The PDK used here is IHP SG13G2 with a modified .lib file: the timing, capacitance and power values were changed, while the .lef, .gds and wire RC files are unchanged. All results below are for the modified .lib, and differ from what the original PDK gives.

`src/rtl/qspi_req_arbiter_if.sv`:
```
// ============================================================================
//  Module      : qspi_req_arbiter_if
//  Description : Requester (x2) and QSPI engine signal bundle for the arbiter.
//  Revision    : 1.0  initial release
// ============================================================================
`default_nettype none

interface qspi_req_arbiter_if;
    logic        r0_req;
    logic [1:0]  r0_op;
    logic [23:0] r0_addr;
    logic [31:0] r0_wdata;
    logic        r0_ack;
    logic        r0_done;
    logic        r0_err;
    logic [31:0] r0_rdata;

    logic        r1_req;
    logic [1:0]  r1_op;
    logic [23:0] r1_addr;
    logic [31:0] r1_wdata;
    logic        r1_ack;
    logic        r1_done;
    logic        r1_err;
    logic [31:0] r1_rdata;

    logic        eng_start;
    logic        eng_dir;
    logic        eng_erase;
    logic [23:0] eng_address;
    logic [31:0] eng_word;
    logic        eng_busy;
    logic        eng_valid;
    logic [31:0] eng_rdata;

    modport slave (
        input  r0_req, r0_op, r0_addr, r0_wdata,
        output r0_ack, r0_done, r0_err, r0_rdata,
        input  r1_req, r1_op, r1_addr, r1_wdata,
        output r1_ack, r1_done, r1_err, r1_rdata,
        output eng_start, eng_dir, eng_erase, eng_address, eng_word,
        input  eng_busy, eng_valid, eng_rdata
    );

    modport master (
        output r0_req, r0_op, r0_addr, r0_wdata,
        input  r0_ack, r0_done, r0_err, r0_rdata,
        output r1_req, r1_op, r1_addr, r1_wdata,
        input  r1_ack, r1_done, r1_err, r1_rdata,
        input  eng_start, eng_dir, eng_erase, eng_address, eng_word,
        output eng_busy, eng_valid, eng_rdata
    );
endinterface

`default_nettype wire

```
`src/rtl/qspi_req_arbiter.sv`:
```
// ============================================================================
//  Module      : qspi_req_arbiter
//  Description : Two-port request arbiter/sequencer with watchdog for the QSPI engine.
//  Revision    : 1.0  initial release
// ============================================================================
`default_nettype none

module qspi_req_arbiter #(
    parameter int START_HOLD = 5,
    parameter int TIMEOUT    = 24'hFFFFFF,
    parameter int ARB_MODE   = 0
) (
    input  wire logic         ACLK,
    input  wire logic         ARESET,
    qspi_req_arbiter_if.slave bus
);

    localparam logic [7:0]  c_START_HOLD = 8'(START_HOLD);
    localparam logic [23:0] c_TIMEOUT    = 24'(TIMEOUT);
    localparam logic        c_RR         = (ARB_MODE == 0);

    localparam logic [2:0] S_IDLE  = 3'd0;
    localparam logic [2:0] S_ISSUE = 3'd1;
    localparam logic [2:0] S_WAIT  = 3'd2;
    localparam logic [2:0] S_DRAIN = 3'd3;
    localparam logic [2:0] S_RESP  = 3'd4;

    logic [2:0]  r_state;
    logic        r_owner;
    logic        r_ptr;
    logic [7:0]  r_hold;
    logic [23:0] r_wdog;
    logic        r_start;
    logic        r_dir;
    logic        r_erase;
    logic [23:0] r_addr;
    logic [31:0] r_word;
    logic        r_ack0;
    logic        r_ack1;
    logic        r_done0;
    logic        r_done1;
    logic        r_err0;
    logic        r_err1;
    logic [31:0] r_rdata0;
    logic [31:0] r_rdata1;

    logic        w_any_req;
    logic        w_pick1;
    logic [1:0]  w_op;
    logic [23:0] w_addr;
    logic [31:0] w_wdata;
    logic [23:0] w_wdog_next;
    logic        w_wdog_hit;
    logic        w_valid_end;
    logic        w_drain_end;
    logic        w_is_read;

    // Port 1 wins only when port 0 is idle, or round-robin currently prefers it.
    assign w_any_req   = bus.r0_req | bus.r1_req;
    assign w_pick1     = bus.r1_req & (~bus.r0_req | (c_RR & r_ptr));
    assign w_op        = w_pick1 ? bus.r1_op    : bus.r0_op;
    assign w_addr      = w_pick1 ? bus.r1_addr  : bus.r0_addr;
    assign w_wdata     = w_pick1 ? bus.r1_wdata : bus.r0_wdata;
    assign w_wdog_next = (r_wdog == 24'hFFFFFF) ? r_wdog : r_wdog + 24'd1;
    assign w_wdog_hit  = (w_wdog_next >= c_TIMEOUT);
    assign w_valid_end = bus.eng_valid & ((r_state == S_ISSUE) | (r_state == S_WAIT));
    assign w_drain_end = (r_state == S_DRAIN) & ~bus.eng_busy;
    assign w_is_read   = ~r_dir & ~r_erase;

    always_ff @(posedge ACLK) begin
        if (ARESET) begin
            r_state <= S_IDLE;
            r_owner <= 1'b0;
            r_ptr   <= 1'b0;
            r_hold  <= 8'd0;
            r_wdog  <= 24'd0;
            r_start <= 1'b0;
            r_dir   <= 1'b0;
            r_erase <= 1'b0;
            r_addr  <= 24'd0;
            r_word  <= 32'd0;
            r_ack0  <= 1'b0;
            r_ack1  <= 1'b0;
        end else begin
            r_ack0 <= 1'b0;
            r_ack1 <= 1'b0;
            case (r_state)
                S_IDLE: begin
                    if (!bus.eng_busy && w_any_req) begin
                        r_state <= S_ISSUE;
                        r_owner <= w_pick1;
                        r_ptr   <= ~w_pick1;
                        r_ack0  <= ~w_pick1;
                        r_ack1  <= w_pick1;
                        r_start <= 1'b1;
                        r_hold  <= 8'd1;
                        r_wdog  <= 24'd0;
                        r_dir   <= w_op[0];
                        r_erase <= w_op[1];
                        r_addr  <= w_addr;
                        r_word  <= (w_op == 2'b01) ? w_wdata : 32'd0;
                    end
                end
                S_ISSUE: begin
                    r_wdog <= w_wdog_next;
                    if (bus.eng_valid) begin
                        r_start <= 1'b0;
                        r_state <= S_RESP;
                    end else if (w_wdog_hit) begin
                        r_start <= 1'b0;
                        r_state <= S_DRAIN;
                    end else if (r_hold == c_START_HOLD) begin
                        r_start <= 1'b0;
                        r_state <= S_WAIT;
                    end else begin
                        r_hold <= r_hold + 8'd1;
                    end
                end
                S_WAIT: begin
                    r_wdog <= w_wdog_next;
                    if (bus.eng_valid) begin
                        r_state <= S_RESP;
                    end else if (w_wdog_hit) begin
                        r_state <= S_DRAIN;
                    end
                end
                S_DRAIN: begin
                    if (!bus.eng_busy) begin
                        r_state <= S_RESP;
                    end
                end
                S_RESP:  r_state <= S_IDLE;
                default: r_state <= S_IDLE;
            endcase
        end
    end

    // Response path: done lands in RESP, read data only for a completed read.
    always_ff @(posedge ACLK) begin
        if (ARESET) begin
            r_done0  <= 1'b0;
            r_done1  <= 1'b0;
            r_err0   <= 1'b0;
            r_err1   <= 1'b0;
            r_rdata0 <= 32'd0;
            r_rdata1 <= 32'd0;
        end else begin
            r_done0 <= (w_valid_end | w_drain_end) & ~r_owner;
            r_done1 <= (w_valid_end | w_drain_end) & r_owner;
            r_err0  <= w_drain_end & ~r_owner;
            r_err1  <= w_drain_end & r_owner;
            if (w_valid_end && w_is_read && !r_owner) begin
                r_rdata0 <= bus.eng_rdata;
            end
            if (w_valid_end && w_is_read && r_owner) begin
                r_rdata1 <= bus.eng_rdata;
            end
        end
    end

    assign bus.r0_ack      = r_ack0;
    assign bus.r1_ack      = r_ack1;
    assign bus.r0_done     = r_done0;
    assign bus.r1_done     = r_done1;
    assign bus.r0_err      = r_err0;
    assign bus.r1_err      = r_err1;
    assign bus.r0_rdata    = r_rdata0;
    assign bus.r1_rdata    = r_rdata1;
    assign bus.eng_start   = r_start;
    assign bus.eng_dir     = r_dir;
    assign bus.eng_erase   = r_erase;
    assign bus.eng_address = r_addr;
    assign bus.eng_word    = r_word;

endmodule

`default_nettype wire

```
`src/flat_wrapper.sv`:
```
// flat-port wrapper written by rule: the top's interface ports become plain ports
module qspi_req_arbiter_flat 
#(
    parameter int START_HOLD = 5,
    parameter int TIMEOUT    = 24'hFFFFFF,
    parameter int ARB_MODE   = 0
)
  (ACLK, ARESET, bus_r0_req, bus_r0_op, bus_r0_addr, bus_r0_wdata, bus_r0_ack, bus_r0_done, bus_r0_err, bus_r0_rdata, bus_r1_req, bus_r1_op, bus_r1_addr, bus_r1_wdata, bus_r1_ack, bus_r1_done, bus_r1_err, bus_r1_rdata, bus_eng_start, bus_eng_dir, bus_eng_erase, bus_eng_address, bus_eng_word, bus_eng_busy, bus_eng_valid, bus_eng_rdata);
  qspi_req_arbiter_if bus_i ();
  input  wire logic ACLK;
  input  wire logic ARESET;
  input wire logic [$bits(bus_i.r0_req)-1:0] bus_r0_req;
  input wire logic [$bits(bus_i.r0_op)-1:0] bus_r0_op;
  input wire logic [$bits(bus_i.r0_addr)-1:0] bus_r0_addr;
  input wire logic [$bits(bus_i.r0_wdata)-1:0] bus_r0_wdata;
  output wire logic [$bits(bus_i.r0_ack)-1:0] bus_r0_ack;
  output wire logic [$bits(bus_i.r0_done)-1:0] bus_r0_done;
  output wire logic [$bits(bus_i.r0_err)-1:0] bus_r0_err;
  output wire logic [$bits(bus_i.r0_rdata)-1:0] bus_r0_rdata;
  input wire logic [$bits(bus_i.r1_req)-1:0] bus_r1_req;
  input wire logic [$bits(bus_i.r1_op)-1:0] bus_r1_op;
  input wire logic [$bits(bus_i.r1_addr)-1:0] bus_r1_addr;
  input wire logic [$bits(bus_i.r1_wdata)-1:0] bus_r1_wdata;
  output wire logic [$bits(bus_i.r1_ack)-1:0] bus_r1_ack;
  output wire logic [$bits(bus_i.r1_done)-1:0] bus_r1_done;
  output wire logic [$bits(bus_i.r1_err)-1:0] bus_r1_err;
  output wire logic [$bits(bus_i.r1_rdata)-1:0] bus_r1_rdata;
  output wire logic [$bits(bus_i.eng_start)-1:0] bus_eng_start;
  output wire logic [$bits(bus_i.eng_dir)-1:0] bus_eng_dir;
  output wire logic [$bits(bus_i.eng_erase)-1:0] bus_eng_erase;
  output wire logic [$bits(bus_i.eng_address)-1:0] bus_eng_address;
  output wire logic [$bits(bus_i.eng_word)-1:0] bus_eng_word;
  input wire logic [$bits(bus_i.eng_busy)-1:0] bus_eng_busy;
  input wire logic [$bits(bus_i.eng_valid)-1:0] bus_eng_valid;
  input wire logic [$bits(bus_i.eng_rdata)-1:0] bus_eng_rdata;
  assign bus_i.r0_req = bus_r0_req;
  assign bus_i.r0_op = bus_r0_op;
  assign bus_i.r0_addr = bus_r0_addr;
  assign bus_i.r0_wdata = bus_r0_wdata;
  assign bus_r0_ack = bus_i.r0_ack;
  assign bus_r0_done = bus_i.r0_done;
  assign bus_r0_err = bus_i.r0_err;
  assign bus_r0_rdata = bus_i.r0_rdata;
  assign bus_i.r1_req = bus_r1_req;
  assign bus_i.r1_op = bus_r1_op;
  assign bus_i.r1_addr = bus_r1_addr;
  assign bus_i.r1_wdata = bus_r1_wdata;
  assign bus_r1_ack = bus_i.r1_ack;
  assign bus_r1_done = bus_i.r1_done;
  assign bus_r1_err = bus_i.r1_err;
  assign bus_r1_rdata = bus_i.r1_rdata;
  assign bus_eng_start = bus_i.eng_start;
  assign bus_eng_dir = bus_i.eng_dir;
  assign bus_eng_erase = bus_i.eng_erase;
  assign bus_eng_address = bus_i.eng_address;
  assign bus_eng_word = bus_i.eng_word;
  assign bus_i.eng_busy = bus_eng_busy;
  assign bus_i.eng_valid = bus_eng_valid;
  assign bus_i.eng_rdata = bus_eng_rdata;
  qspi_req_arbiter #(.START_HOLD(START_HOLD), .TIMEOUT(TIMEOUT), .ARB_MODE(ARB_MODE)) u_core (.ACLK(ACLK), .ARESET(ARESET), .bus(bus_i));
endmodule
```
`config.mk`:
```
export PLATFORM = ihp-sg13g2
export DESIGN_NAME = qspi_req_arbiter_flat
export DESIGN_NICKNAME = d
export VERILOG_FILES = /design/src/rtl/qspi_req_arbiter_if.sv /design/src/rtl/qspi_req_arbiter.sv /design/src/flat_wrapper.sv
export SDC_FILE = /design/constraint.sdc
export NUM_CORES = 1
export LEC_CHECK = 0
export BUFFER_PORTS_ARGS = -buffer_cell sg13g2_buf_2
export CAP_MARGIN = 20
export CELL_PAD_IN_SITES_DETAIL_PLACEMENT = 1
export CELL_PAD_IN_SITES_GLOBAL_PLACEMENT = 1
export CORE_UTILIZATION = 35
export CTS_BUF_LIST = sg13g2_buf_8
export DETAILED_ROUTE_END_ITERATION = 8
export LIB_FILES = /design/modified/sg13g2_stdcell_typ_1p20V_25C.lib
export PLACE_DENSITY_LB_ADDON = 0.1
export SYNTH_ARGS = -nofsm -noshare
export SYNTH_HDL_FRONTEND = slang
export SYNTH_SLANG_ARGS = --single-unit
```
`constraint.sdc`:
```
create_clock -name ACLK -period 1.7 [get_ports ACLK]
set_clock_uncertainty 0.1 [all_clocks]
set_input_delay 0.085 -clock ACLK [delete_from_list [all_inputs] [get_ports ACLK]]
set_output_delay 0.085 -clock ACLK [all_outputs]
set_load 0.01 [all_outputs]
```
`ihp-sg13g2_excerpts/config.mk`:
```
# From ihp-sg13g2/config.mk (excerpt)
# The design's config.mk overrides what is set with ?=.
export DONT_USE_CELLS += \
sg13g2_lgcp_1 \
sg13g2_sighold \
sg13g2_slgcp_1 \
sg13g2_dfrbp_2
export MIN_ROUTING_LAYER    ?= Metal2
export MAX_ROUTING_LAYER    ?= Metal5
```
`ihp-sg13g2_excerpts/tech.lef`:
```
# From ihp-sg13g2/lef/sg13g2_tech.lef (excerpt)
LAYER Metal2
  TYPE ROUTING ;
  DIRECTION VERTICAL ;
  PITCH 0.48 ;
  WIDTH 0.20 ;
END Metal2
LAYER Metal3
  TYPE ROUTING ;
  DIRECTION HORIZONTAL ;
  PITCH 0.42 ;
  WIDTH 0.20 ;
END Metal3
LAYER Metal4
  TYPE ROUTING ;
  DIRECTION VERTICAL ;
  PITCH 0.48 ;
  WIDTH 0.20 ;
END Metal4
LAYER Metal5
  TYPE ROUTING ;
  DIRECTION HORIZONTAL ;
  PITCH 0.42 ;
  WIDTH 0.20 ;
END Metal5
# From ihp-sg13g2/lef/sg13g2_stdcell.lef (excerpt)
SITE CoreSite
  CLASS CORE ;
  SIZE 0.48 BY 3.78 ;
END CoreSite
```
`ihp-sg13g2_excerpts/setRC.tcl`:
```
# From ihp-sg13g2/setRC.tcl (excerpt)
# Resistance in kohm and capacitance in pF, per um of wire. Final timing uses extracted values instead.
set_layer_rc -layer Metal2 -resistance 2.53519E-03 -capacitance 1.69121E-04
set_layer_rc -layer Metal3 -resistance 1.54329E-03 -capacitance 1.82832E-04
set_layer_rc -layer Metal4 -resistance 6.31424E-04 -capacitance 1.66454E-04
set_layer_rc -layer Metal5 -resistance 6.84051E-04 -capacitance 8.57431E-05
set_wire_rc -signal -resistance 2.07259E-03 -capacitance 1.73072E-04
set_wire_rc -clock -resistance 2.48603E-03 -capacitance 1.44812E-04
```
`ihp-sg13g2_excerpts/modified/cells.lib`:
```
/* modified .lib (not the original values) */
/* An excerpt, not the whole library; the values are the modified ones that the flow read. Cells:
   for some kinds of gate, the type with the most total area after synthesis (run 1). It also covers
   part of the worst setup path after layout (run 1). Delay tables are given for some arcs of that
   path, cut to the rows and columns near its slews and loads. Where several tables fit an arc's
   edges, the slowest sets its delay; tables that set no delay on this path are left out. The other
   tables are samples, cut to their first index points. Other cells, attributes and tables are
   omitted. */
/* /design/modified/sg13g2_stdcell_typ_1p20V_25C.lib (modified) */
library (sg13g2_stdcell_typ_1p20V_25C) {
  delay_model : table_lookup;
  capacitive_load_unit (1,pf);
  leakage_power_unit : "1pW";
  time_unit : "1ns";
  voltage_unit : "1V";
  nom_voltage : 1.2;
  power_lut_template (POWER_7x7ds1) {
    variable_1 : input_transition_time;
    variable_2 : total_output_net_capacitance;
  }
  lu_table_template (TIMING_DELAY_7x7ds1) {
    variable_1 : input_net_transition;
    variable_2 : total_output_net_capacitance;
  }
  power_lut_template (passive_POWER_7x1ds1) {
    variable_1 : input_transition_time;
  }
  cell (sg13g2_a21oi_1) {
    area : 9.072;
    cell_leakage_power : 168.281;
    pin (Y) {
      direction : "output";
      function : "!((A1*A2)+B1)";
      max_capacitance : 0.3;
      internal_power () {
        related_pin : "B1";
        rise_power (POWER_7x7ds1) {
          index_1 ("0.0186, 0.0966");
          index_2 ("0.001, 0.0234, 0.039");
          values ( \
            "0.00163154, 0.00195706, 0.00192703", \
            "0.00158829, 0.00177601, 0.00181095" \
          );
        }
      }
    }
    pin (A1) {
      direction : "input";
      capacitance : 0.00388796;
    }
    pin (A2) {
      direction : "input";
      capacitance : 0.00393384;
    }
    pin (B1) {
      direction : "input";
      capacitance : 0.00371299;
    }
  }
  cell (sg13g2_a221oi_1) {
    area : 14.5152;
    pin (Y) {
      direction : "output";
      function : "!((A1*A2)+(B1*B2)+C1)";
      max_capacitance : 0.3;
      timing () {
        related_pin : "B1";
        timing_sense : negative_unate;
        timing_type : combinational;
        when : "(A1 * !A2 * B2 * !C1)";
        cell_rise (TIMING_DELAY_7x7ds1) {
          index_1 ("0.0186, 0.0966");
          index_2 ("0.001, 0.0234");
          values ( \
            "0.0668049, 0.207362", \
            "0.0854735, 0.228165" \
          );
        }
      }
    }
    pin (A1) {
      direction : "input";
      capacitance : 0.00382685;
    }
    pin (A2) {
      direction : "input";
      capacitance : 0.00387319;
    }
    pin (B1) {
      direction : "input";
      capacitance : 0.00377264;
    }
    pin (B2) {
      direction : "input";
      capacitance : 0.00389656;
    }
    pin (C1) {
      direction : "input";
      capacitance : 0.00368411;
    }
  }
  cell (sg13g2_and2_1) {
    area : 9.072;
    cell_leakage_power : 165.132;
    pin (X) {
      direction : "output";
      function : "(A*B)";
      max_capacitance : 0.3;
      timing () {
        related_pin : "A";
        timing_sense : positive_unate;
        timing_type : combinational;
        cell_rise (TIMING_DELAY_7x7ds1) {
          index_1 ("0.0186, 0.0966, 0.174");
          index_2 ("0.001, 0.0234, 0.039");
          values ( \
            "0.0636456, 0.129679, 0.171634", \
            "0.0945477, 0.161515, 0.203397", \
            "0.114827, 0.182587, 0.224686" \
          );
        }
      }
    }
    pin (A) {
      direction : "input";
      capacitance : 0.00325448;
    }
    pin (B) {
      direction : "input";
      capacitance : 0.00324623;
    }
  }
  cell (sg13g2_buf_1) {
    area : 7.2576;
    cell_leakage_power : 166.579;
    pin (X) {
      direction : "output";
      function : "A";
      max_capacitance : 0.3;
    }
    pin (A) {
      direction : "input";
      capacitance : 0.002535;
    }
  }
  cell (sg13g2_buf_2) {
    area : 9.072;
    pin (X) {
      direction : "output";
      function : "A";
      max_capacitance : 0.6;
      timing () {
        related_pin : "A";
        timing_sense : positive_unate;
        timing_type : combinational;
        cell_rise (TIMING_DELAY_7x7ds1) {
          index_1 ("0.0966, 0.174, 0.3294");
          index_2 ("0.001, 0.0468");
          values ( \
            "0.0916382, 0.161429", \
            "0.115378, 0.18662", \
            "0.149736, 0.225123" \
          );
        }
      }
    }
    pin (A) {
      direction : "input";
      capacitance : 0.00293357;
    }
  }
  cell (sg13g2_dfrbpq_1) {
    area : 48.9888;
    cell_leakage_power : 653.46;
    pin (Q) {
      direction : "output";
      function : "IQ";
      max_capacitance : 0.3;
      timing () {
        related_pin : "CLK";
        timing_sense : non_unate;
        timing_type : rising_edge;
        cell_rise (TIMING_DELAY_7x7ds1) {
          index_1 ("0.0186, 0.0966, 0.174");
          index_2 ("0.001, 0.0234, 0.039");
          values ( \
            "0.134428, 0.190538, 0.22779", \
            "0.166739, 0.223344, 0.260695", \
            "0.188815, 0.245315, 0.282657" \
          );
        }
      }
    }
    pin (CLK) {
      direction : "input";
      capacitance : 0.00321283;
      internal_power () {
        rise_power (passive_POWER_7x1ds1) {
          index_1 ("0.0186, 0.0966");
          values ( \
            "0.00751182, 0.00724914" \
          );
        }
      }
    }
    pin (D) {
      direction : "input";
      capacitance : 0.00164676;
    }
    pin (RESET_B) {
      direction : "input";
      capacitance : 0.00590053;
    }
    ff (IQ,IQN) {
      clear : "RESET_B'";
      clocked_on : "CLK";
      next_state : "D";
    }
  }
  cell (sg13g2_inv_1) {
    area : 5.4432;
    cell_leakage_power : 110.256;
    pin (Y) {
      direction : "output";
      function : "!(A)";
      max_capacitance : 0.3;
      timing () {
        related_pin : "A";
        timing_sense : negative_unate;
        timing_type : combinational;
        cell_rise (TIMING_DELAY_7x7ds1) {
          index_1 ("0.0186, 0.0966");
          index_2 ("0.001, 0.0234, 0.039");
          values ( \
            "0.0133671, 0.055183, 0.0832891", \
            "0.0258917, 0.0827964, 0.112022" \
          );
        }
      }
    }
    pin (A) {
      direction : "input";
      capacitance : 0.00321154;
    }
  }
  cell (sg13g2_mux2_1) {
    area : 18.144;
    cell_leakage_power : 369.509;
    pin (X) {
      direction : "output";
      function : "(!S*A0)+(S*A1)";
      max_capacitance : 0.3;
      timing () {
        related_pin : "A0";
        timing_sense : positive_unate;
        timing_type : combinational;
        cell_rise (TIMING_DELAY_7x7ds1) {
          index_1 ("0.0186, 0.0966");
          index_2 ("0.001, 0.0234, 0.039");
          values ( \
            "0.0583219, 0.110455, 0.143224", \
            "0.0845385, 0.136917, 0.169757" \
          );
        }
      }
    }
    pin (A0) {
      direction : "input";
      capacitance : 0.00339227;
    }
    pin (A1) {
      direction : "input";
      capacitance : 0.00351922;
    }
    pin (S) {
      direction : "input";
      capacitance : 0.00616138;
    }
  }
  cell (sg13g2_nand2_1) {
    area : 7.2576;
    cell_leakage_power : 94.2449;
    pin (Y) {
      direction : "output";
      function : "!(A*B)";
      max_capacitance : 0.3;
      internal_power () {
        related_pin : "B";
        rise_power (POWER_7x7ds1) {
          index_1 ("0.0186, 0.0966, 0.174");
          index_2 ("0.001, 0.0234");
          values ( \
            "0.00166879, 0.00179501", \
            "0.00153828, 0.00167855", \
            "0.00163781, 0.0016258" \
          );
        }
      }
    }
    pin (A) {
      direction : "input";
      capacitance : 0.00291479;
    }
    pin (B) {
      direction : "input";
      capacitance : 0.0030079;
    }
  }
  cell (sg13g2_nand2_2) {
    area : 10.8864;
    pin (Y) {
      direction : "output";
      function : "!(A*B)";
      max_capacitance : 0.6;
      timing () {
        related_pin : "B";
        timing_sense : negative_unate;
        timing_type : combinational;
        cell_fall (TIMING_DELAY_7x7ds1) {
          index_1 ("0.0966, 0.174, 0.3294");
          index_2 ("0.001, 0.0468, 0.078");
          values ( \
            "0.0602233, 0.178661, 0.249229", \
            "0.0742626, 0.211788, 0.285554", \
            "0.0918096, 0.266176, 0.348796" \
          );
        }
      }
    }
    pin (A) {
      direction : "input";
      capacitance : 0.00564754;
    }
    pin (B) {
      direction : "input";
      capacitance : 0.00577026;
    }
  }
  cell (sg13g2_nor2_1) {
    area : 7.2576;
    cell_leakage_power : 83.7527;
    pin (Y) {
      direction : "output";
      function : "!(A+B)";
      max_capacitance : 0.3;
    }
    pin (A) {
      direction : "input";
      capacitance : 0.00367922;
    }
    pin (B) {
      direction : "input";
      capacitance : 0.00353206;
    }
  }
  cell (sg13g2_nor4_2) {
    area : 21.7728;
    pin (Y) {
      direction : "output";
      function : "!(A+B+C+D)";
      max_capacitance : 0.6;
      timing () {
        related_pin : "B";
        timing_sense : negative_unate;
        timing_type : combinational;
        cell_rise (TIMING_DELAY_7x7ds1) {
          index_1 ("0.0966, 0.174");
          index_2 ("0.001, 0.0468, 0.078");
          values ( \
            "0.0830164, 0.256982, 0.373458", \
            "0.0934189, 0.270359, 0.387082" \
          );
        }
      }
    }
    pin (A) {
      direction : "input";
      capacitance : 0.00696824;
    }
    pin (B) {
      direction : "input";
      capacitance : 0.00691776;
    }
    pin (C) {
      direction : "input";
      capacitance : 0.00686319;
    }
    pin (D) {
      direction : "input";
      capacitance : 0.0066961;
    }
  }
  cell (sg13g2_o21ai_1) {
    area : 9.072;
    cell_leakage_power : 181.095;
    pin (Y) {
      direction : "output";
      function : "!((A1+A2)*B1)";
      max_capacitance : 0.3;
      timing () {
        related_pin : "A1";
        timing_sense : negative_unate;
        timing_type : combinational;
        cell_rise (TIMING_DELAY_7x7ds1) {
          index_1 ("0.0186, 0.0966, 0.174");
          index_2 ("0.001, 0.0234");
          values ( \
            "0.0608258, 0.203501", \
            "0.086767, 0.232989", \
            "0.103634, 0.258226" \
          );
        }
      }
    }
    pin (A1) {
      direction : "input";
      capacitance : 0.0034727;
    }
    pin (A2) {
      direction : "input";
      capacitance : 0.00344082;
    }
    pin (B1) {
      direction : "input";
      capacitance : 0.00330592;
    }
  }
  cell (sg13g2_or2_1) {
    area : 9.072;
    cell_leakage_power : 148.215;
    pin (X) {
      direction : "output";
      function : "(A+B)";
      max_capacitance : 0.3;
      timing () {
        related_pin : "A";
        timing_sense : positive_unate;
        timing_type : combinational;
        cell_rise (TIMING_DELAY_7x7ds1) {
          index_1 ("0.0186, 0.0966");
          index_2 ("0.001, 0.0234");
          values ( \
            "0.054112, 0.117447", \
            "0.0897892, 0.153627" \
          );
        }
      }
    }
    pin (A) {
      direction : "input";
      capacitance : 0.00323406;
    }
    pin (B) {
      direction : "input";
      capacitance : 0.00300923;
    }
  }
  cell (sg13g2_tiehi) {
    area : 7.2576;
    cell_leakage_power : 52.2595;
    pin (L_HI) {
      direction : "output";
      function : "1";
    }
  }
  cell (sg13g2_xnor2_1) {
    area : 14.5152;
    cell_leakage_power : 214.244;
    pin (Y) {
      direction : "output";
      function : "!(A^B)";
      max_capacitance : 0.3;
      timing () {
        related_pin : "A";
        timing_sense : non_unate;
        timing_type : combinational;
        cell_rise (TIMING_DELAY_7x7ds1) {
          index_1 ("0.0186, 0.0966");
          index_2 ("0.001, 0.0234");
          values ( \
            "0.0320937, 0.109985", \
            "0.0483433, 0.128964" \
          );
        }
      }
    }
    pin (A) {
      direction : "input";
      capacitance : 0.00787051;
    }
    pin (B) {
      direction : "input";
      capacitance : 0.00712363;
    }
  }
}
```
The following results are with the modified .lib, not the original.
# The excerpt's cells in the synthesized netlist (run 1)

Instances and area:

| cell type                     | number | area of all instances (µm²) |
|---|---|---|
| dfrbpq_1                      | 166    | 8132.1 |
| nand2_1                       | 184    | 1335.4 |
| a21oi_1                       | 121    | 1097.7 |
| mux2_1                        | 58     | 1052.4 |
| nor2_1                        | 85     | 616.9 |
| buf_1                         | 72     | 522.5 |
| o21ai_1                       | 48     | 435.5 |
| inv_1                         | 17     | 92.5 |
| and2_1                        | 10     | 90.7 |
| xnor2_1                       | 5      | 72.6 |
| nand2_2                       | 3      | 32.7 |
| a221oi_1                      | 2      | 29.0 |
| or2_1                         | 3      | 27.2 |
| nor4_2                        | 1      | 21.8 |
| buf_2                         | 1      | 9.1 |
| tiehi                         | 1      | 7.3 |
| types not in the excerpt (18) | 181    | 1989.8 |
| all cells                     | 958    | 15565.1 |

# Cell delays on the worst setup path of the routed design (run 1)

With extracted wires. A load is pins plus wire; the timer also models wire resistance, so a delay can differ from the table's value at that load.

Path kind: register to register
Clock arrival at the launching flip-flop: 0.3072 ns

Arc by arc:

| cell type | timing arc | transitions  | wire delay to the input (ns) | input slew (ns) | fanout | load capacitance (pF) | arc delay (ns) |
|---|---|---|---|---|---|---|---|
| dfrbpq_1  | CLK -> Q   | rise -> rise | 0.0000                       | 0.0271          | 6      | 0.0297                | 0.2090 |
| nand3_1   | C -> Y     | rise -> fall | 0.0002                       | 0.1083          | 2      | 0.0148                | 0.1815 |
| nor4_2    | B -> Y     | fall -> rise | 0.0002                       | 0.1587          | 5      | 0.0288                | 0.1981 |
| nand2_2   | A -> Y     | rise -> fall | 0.0004                       | 0.1853          | 2      | 0.0092                | 0.0926 |
| o21ai_1   | A1 -> Y    | fall -> rise | 0.0000                       | 0.0676          | 2      | 0.0123                | 0.1502 |
| nand2_2   | B -> Y     | rise -> fall | 0.0001                       | 0.1388          | 2      | 0.0097                | 0.0923 |
| o21ai_1   | A1 -> Y    | fall -> rise | 0.0001                       | 0.0548          | 2      | 0.0088                | 0.1233 |
| buf_2     | A -> X     | rise -> rise | 0.0001                       | 0.1099          | 7      | 0.0378                | 0.1517 |
| nand3_1   | B -> Y     | rise -> fall | 0.0007                       | 0.0854          | 1      | 0.0061                | 0.1137 |
| a221oi_1  | B1 -> Y    | fall -> rise | 0.0000                       | 0.0855          | 1      | 0.0030                | 0.0955 |

Arrival time: 1.7170 ns
Required time: 1.7963 ns
Path slack: 0.0794 ns

The following results are with the modified .lib, not the original.
==> flow_summary.ini, run 1 <==
[placement]
gp_congestion = 0.604
port_buffers = 282
dp_hpwl_mm = 33.6
dp_cells = 1435

[synthesis]
yosys.cell_count.top_type = nand2_1
ys_seq_area_share_pct = 52.2
ys_ff_latch = 166
synth_cell_types = 34
synth_top_area_cell = dfrbpq_1
ys.flop_type = dfrbpq_1
ys_top_cells_by_count = nand2_1, dfrbpq_1, a21oi_1
synth_top_area_share_pct = 52.2
netlist_area_sq_um = 15600
yosys_warnings = 1
synth_cells = 958
syn_area_per_cell_sq_um = 16.2
netlist_top_cells_area = dfrbpq_1, nand2_1, a21oi_1

[route]
totalWireLength_mm = 46.2
drt_first_pass_iters = 4
ant_nets = 0
vias = 8804
vias_per_cell = 5.35
drt-initial-drc-count = 389
avgRoutedWirePerCell_um = 28.1
route.detailed.drc = 0

[clocking]
numCtsBuffers = 49
clockBufferDepth = 3
tritoncts = built
clkLatencyLatePin_ns = 0.31
path_clk_slew_ns = 0.03
cts_sinks = 166
cts-htree-levels = 5
root_buffer = buf_8

[die]
placementRows = 55
die_x_um = 246
io_pins = 283
core-area_sq_um = 43700
start_util_pct = 35.6
die_area_sq_um = 60500
die_height_um = 246
taps = 0

[sta]
finalHoldWorstSlack_ns = 0.120
drv_fanout = 1
setup_viol = 0
grt_setup_unrepaired = true
drv_slew = 0
hold_viol_final = 0
min_period_ns = 1.62
fmax_ghz = 0.617
max_slew_margin_pct = 83.9
fin_crit_sh_pct = 95.3
worst_pin_slew_ns = 0.404

[critical_path]
worst_r2r_path_depth = 9
crit_fanout = 7
required_ns = 1.80
worstSetupStartpointType = register
worstSetupPathType = reg -> reg
end_kind = register
crit_path_max_incr_delay_ns = 0.21
cp.arrival_ns = 1.72
crit_slowest_cell = dfrbpq_1
path_cells = nand3_1, nor4_2, nand2_2, o21ai_1, nand2_2, o21ai_1, buf_2, nand3_1, a221oi_1

[global_routing]
antenna_found_initial = 0
grt_pass1_wl_mm = 70.2
grt-ovfl-total = 0
grt_max_degree = 17
grt_use_total_pct = 9.98
grt_pass1_vias = 9689

[worst_hold_path]
hold_path.class = in -> reg
min_path_cells = 6

[power_and_ir_drop]
irDropWorstVdd_mv = 10.2
pwr_density_cell_nw_per_um2 = 358
leakagePower_uw = 1.32

[outcome]
violations = max-fanout violations
outcome = finished with violations

[layout]
layoutNonFillerInstCount = 1647
areaGrowthSynthToFinish_pct = 49.0
fin_nets = 1797
drive_above_1_share_pct = 22.3
n_antenna_cell = 0

[flow_run]
maxCapViolCount = 0
path summary, 6_finish.rpt:
check	slack [ns]	from	endpoint
worst min-delay path	0.12	bus_r1_req	u_core.r_owner
worst max-delay path	0.08	u_core.r_wdog[3]	u_core.bus.eng_start
worst min register to register	0.14	u_core.bus.eng_address[19]	u_core.bus.eng_address[19]
worst max register to register	0.08	u_core.r_wdog[3]	u_core.bus.eng_start
layer usage:
layer	wire length, um	part of all wire [%]	vias up	global-route usage [%]
Metal1	-	-	4591	-
Metal2	25400	55	4124	25.4
Metal3	20200	44	89	15.5
Metal4	687	1.5	0	0
Metal5	0	0	-	0
through the flow:
step                      setup TNS [ns]  total power (uW)  area [sq um]  util, %  setup slack (ns)
after floorplan                        0              4240         16800        -             0.198
after global placement                 0              4620         19400     44.5            0.0634
after detailed placement        -0.00647              4630         19400     44.5          -0.00647
after CTS                              0              8330         23100     52.9           0.00681
after global routing             -0.0519              8650         23200     53.1           -0.0432
final                                  0              8300         23200     53.1            0.0794
timing repair:
| item | in CTS | in global routing |
|---|---|---|
| pin swaps | 1 | 6 |
| hold buffers | 151 | 0 |
| setup buffers | 1 | 5 |
| setup endpoints to repair | 1 | 95 |
| gates cloned | 0 | 0 |
| gates resized for setup | 0 | 14 |
| endpoints found under the hold margin | 134 | 0 |
placed cells by master, fill, tap and decap left out, types with 3 or more instances in the layout:
| cell type | n |
|---|---|
| nand3b_1 | 4 |
| a21o_1 | 14 |
| buf_2 | 298 |
| a21oi_1 | 121 |
| mux2_1 | 58 |
| inv_1 | 23 |
| and2_1 | 10 |
| nor4_2 | 3 |
| tiehi | 166 |
| or2_1 | 3 |
| dfrbpq_1 | 166 |
| nand2_1 | 182 |
| xnor2_1 | 5 |
| a22oi_1 | 16 |
| nor4_1 | 5 |
| o21ai_1 | 48 |
| nand2b_1 | 8 |
| buf_8 | 54 |
| nand3_1 | 49 |
| nand2_2 | 5 |
| nor2_1 | 85 |
| nor3_1 | 43 |
| buf_4 | 5 |
| dlygate4sd3_1 | 151 |
| nor2b_1 | 8 |
| buf_1 | 99 |
| and3_1 | 3 |
| nand4_1 | 8 |
power breakdown:
group	switching [uW]	internal, uW
Clock	1320	2100
Combinational	572	544
Sequential	57.6	3710
cell families after synthesis:
group	share of synthesized area [%]
flops	52.2
buf+inv	6.17
compound gates	12.4
other cells	0.0466
simple gates	21.8
mux	6.76
xor+xnor	0.560
area by class of cell:
cell class | count | area, sq um
Tie cell | 166 | 1200
Clock buffer | 49 | 1160
Fill cell | 3000 | 20500
Sequential cell | 166 | 8130
Timing Repair Buffer | 558 | 6080
Clock inverter | 6 | 32.7
Inverter | 17 | 92.5
Multi-Input combinational cell | 685 | 6500
flip-flops by register name, indices dropped and copies added, names as in the netlist, 3 cells and up:
signal,cells
u_core.bus.eng_word,32
u_core.bus.r0_rdata,32
u_core.bus.r1_rdata,32
u_core.bus.eng_address,24
u_core.r_wdog,24
u_core.r_hold,8
u_core.r_state,3
worst max-delay path: cells and delay by family (launching register included):
family,cells,cell delay (ns)
simple gates,5,0.67
flops,1,0.21
buf+inv,1,0.15
compound gates,3,0.37
(Power assumes the default switching activity.)
==> run 2, diff against run 1 <==
- CELL_PAD_IN_SITES_DETAIL_PLACEMENT: 1 -> 0
The following results are with the modified .lib, not the original.
==> run 2 against run 1 <==
The flow still finishes with violations (max-fanout violations). Count of clock-buffer cells in the layout stayed put. Global-route usage is 1.2 points lower. Routed wire length decreased by 12%. Final cell count shrank 0.12%. Utilization barely moved. Critical path depth down 2. Maximum frequency grew 2.5%. Worst setup slack gained 0.039 ns. Total power is 0.33% lower. Sequential share of layout area about the same. Register-to-register slack better by 0.04 ns. Highest routed layer unchanged.
==> flow_summary.ini, run 2 (synthesized netlist as in run 1, its figures left out) <==
[outcome]
outcome = finished with violations
violations = max-fanout violations

[critical_path]
crit_slowest_cell = dlygate4sd3_1
path_buf_inv = 3
cp.depth = 7
worstSetupPathType = reg -> reg
end_kind = register
path_cells = o21ai_1, buf_1, buf_1, mux2_1, dlygate4sd3_1, nand3_1, a21oi_1
required_ns = 1.80
worstSetupStartpointType = register
startpoint = u_core.r_ptr
cp.arrival_ns = 1.69
crit_family = buffers and inverters
r2r_setup_slack_ns = 0.12
r2r_start = u_core.r_ptr
crit_fanout = 7
critPathCapture = u_core.bus.eng_word[9]
worst_r2r_path_depth = 7
critPathMostFrequentCell = buf_1
crit_path_max_incr_delay_ns = 0.36
reg2reg_to = u_core.bus.eng_word[9]

[power_and_ir_drop]
leakagePower_uw = 1.45
internal_power_uw = 6350
pwr_density_cell_nw_per_um2 = 357
switching_share_pct = 23.2
finalPower_uw = 8270
comb_power_share_pct = 13.1
irDropWorstVdd_mv = 8.76
power_switching_uw = 1920
clkPwrFrac_pct = 41.5
seq_power_share_pct = 45.4

[route]
drt-initial-drc-count = 396
route.detailed.drc = 0
ant_nets = 0
avgRoutedWirePerCell_um = 24.7
totalWireLength_mm = 40.7
vias = 8452
drt_first_pass_iters = 4
vias_per_cell = 5.14

[clocking]
path_clk_slew_ns = 0.03
clockBufferDepth = 3
numCtsBuffers = 49
cts_sinks = 166
tritoncts = built
cts-htree-levels = 5
clkLatencyLatePin_ns = 0.31
root_buffer = buf_8

[layout]
multiInputGateArea_sq_um = 6500
drive_above_1_share_pct = 22.1
n_antenna_cell = 0
final_area_sq_um = 23200
mostFrequentLayoutCell = buf_2
fillCellCount = 2507
fin_nets = 1795
layout_common_cells = buf_2, nand2_1, dfrbpq_1, tiehi, dlygate4sd3_1
seqCellArea_sq_um = 8130
areaGrowthSynthToFinish_pct = 48.9
final_core_util_pct = 53.0

[die]
core-area_sq_um = 43700
placementRows = 55
die_area_sq_um = 60500
taps = 0
die_x_um = 246
start_util_pct = 35.6
die_height_um = 246
io_pins = 283

[sta]
min_period_ns = 1.58
drv_slew = 0
grt_setup_unrepaired = true
fin_crit_sh_pct = 93.0
drv_fanout = 1
worst_pin_slew_ns = 0.403
hold_viol_final = 0
finalHoldWorstSlack_ns = 0.141
setup_viol = 0
fmax_ghz = 0.632
max_slew_margin_pct = 83.9

[global_routing]
grt_use_total_pct = 8.77
grt_pass1_vias = 9050
antenna_found_initial = 0
grt-ovfl-total = 0
grt_max_degree = 17
grt_pass1_wl_mm = 61.9

[placement]
dp_hpwl_mm = 31.4
port_buffers = 282
gp_congestion = 0.604
placed_area_sq_um = 19400

[flow_run]
maxCapViolCount = 0

[worst_hold_path]
hold_path.class = reg -> reg
-- run 2: cell count changes in the layout (fill, tap and decap cells not counted), sizes merged --
cell and delta:
buf -2
-- run 2: metal layers --
layer	vias up	global-route usage (%)	wire length [um]
Metal1	4593	-	-
Metal2	3761	21.4	21100
Metal3	98	14.4	18800
Metal4	0	0	822
Metal5	-	0	0
-- run 2: how the worst min path moves through the flow --
| stage | endpoint | from | depth (start not counted) |
|---|---|---|---|
| 6_report | u_core.bus.eng_address[19] | u_core.bus.eng_address[19] | 2 |
| 5_1_grt | u_core.bus.r0_ack | bus_r1_req | 4 |
| 4_1_cts | u_core.bus.eng_word[31] | bus_r0_op[0] | 5 |
| 3_5_place_dp | u_core.bus.eng_address[19] | u_core.bus.eng_address[19] | 2 |
| 3_3_place_gp | u_core.bus.eng_address[3] | u_core.bus.eng_address[3] | 2 |
| 2_1_floorplan | u_core.bus.r0_err | bus_eng_busy | 2 |
-- run 2: area by class of cell --
class / instances / area share (%)
flip-flops and latches: 166 / 35.1
multi-input cells: 685 / 28.0
repair buffers: 556 / 26.1
tie cells: 166 / 5.20
clock buffers: 49 / 4.99
inverters: 17 / 0.399
clock inverters: 6 / 0.141
-- run 2: power by group through the flow --
stage / logic (uW) / registers (uW) / clock network (uW)
global route: 1180 / 3770 / 3660
global placement: 830 / 3790 / 0
finish: 1080 / 3760 / 3430
floorplan: 445 / 3790 / 0
detailed placement: 827 / 3790 / 0
CTS: 1080 / 3760 / 3490
-- run 2: tightest hold or removal path, cell delays in order (launching register included) --
cell and delay (ns):
dfrbpq_1 0.15, nor2_1 0.04, nor3_1 0.02
-- run 2: through the flow --
| stage | instances | TNS (ns) | setup slack, ns |
|---|---|---|---|
| floorplan | 1123 | 0 | 0.198 |
| global placement | 1435 | 0 | 0.0634 |
| detailed placement | 1435 | 0 | 0.0458 |
| CTS | 1641 | 0 | 0.0283 |
| global route | 1645 | -0.00537 | -0.00511 |
| finish | 1645 | 0 | 0.119 |
-- run 2: timing repair --
action | CTS | global route
endpoints found under the setup margin | 0 | 29
resized for setup | 0 | 10
hold buffers | 151 | 0
hold endpoints to repair | 135 | 0
setup buffers | 0 | 4
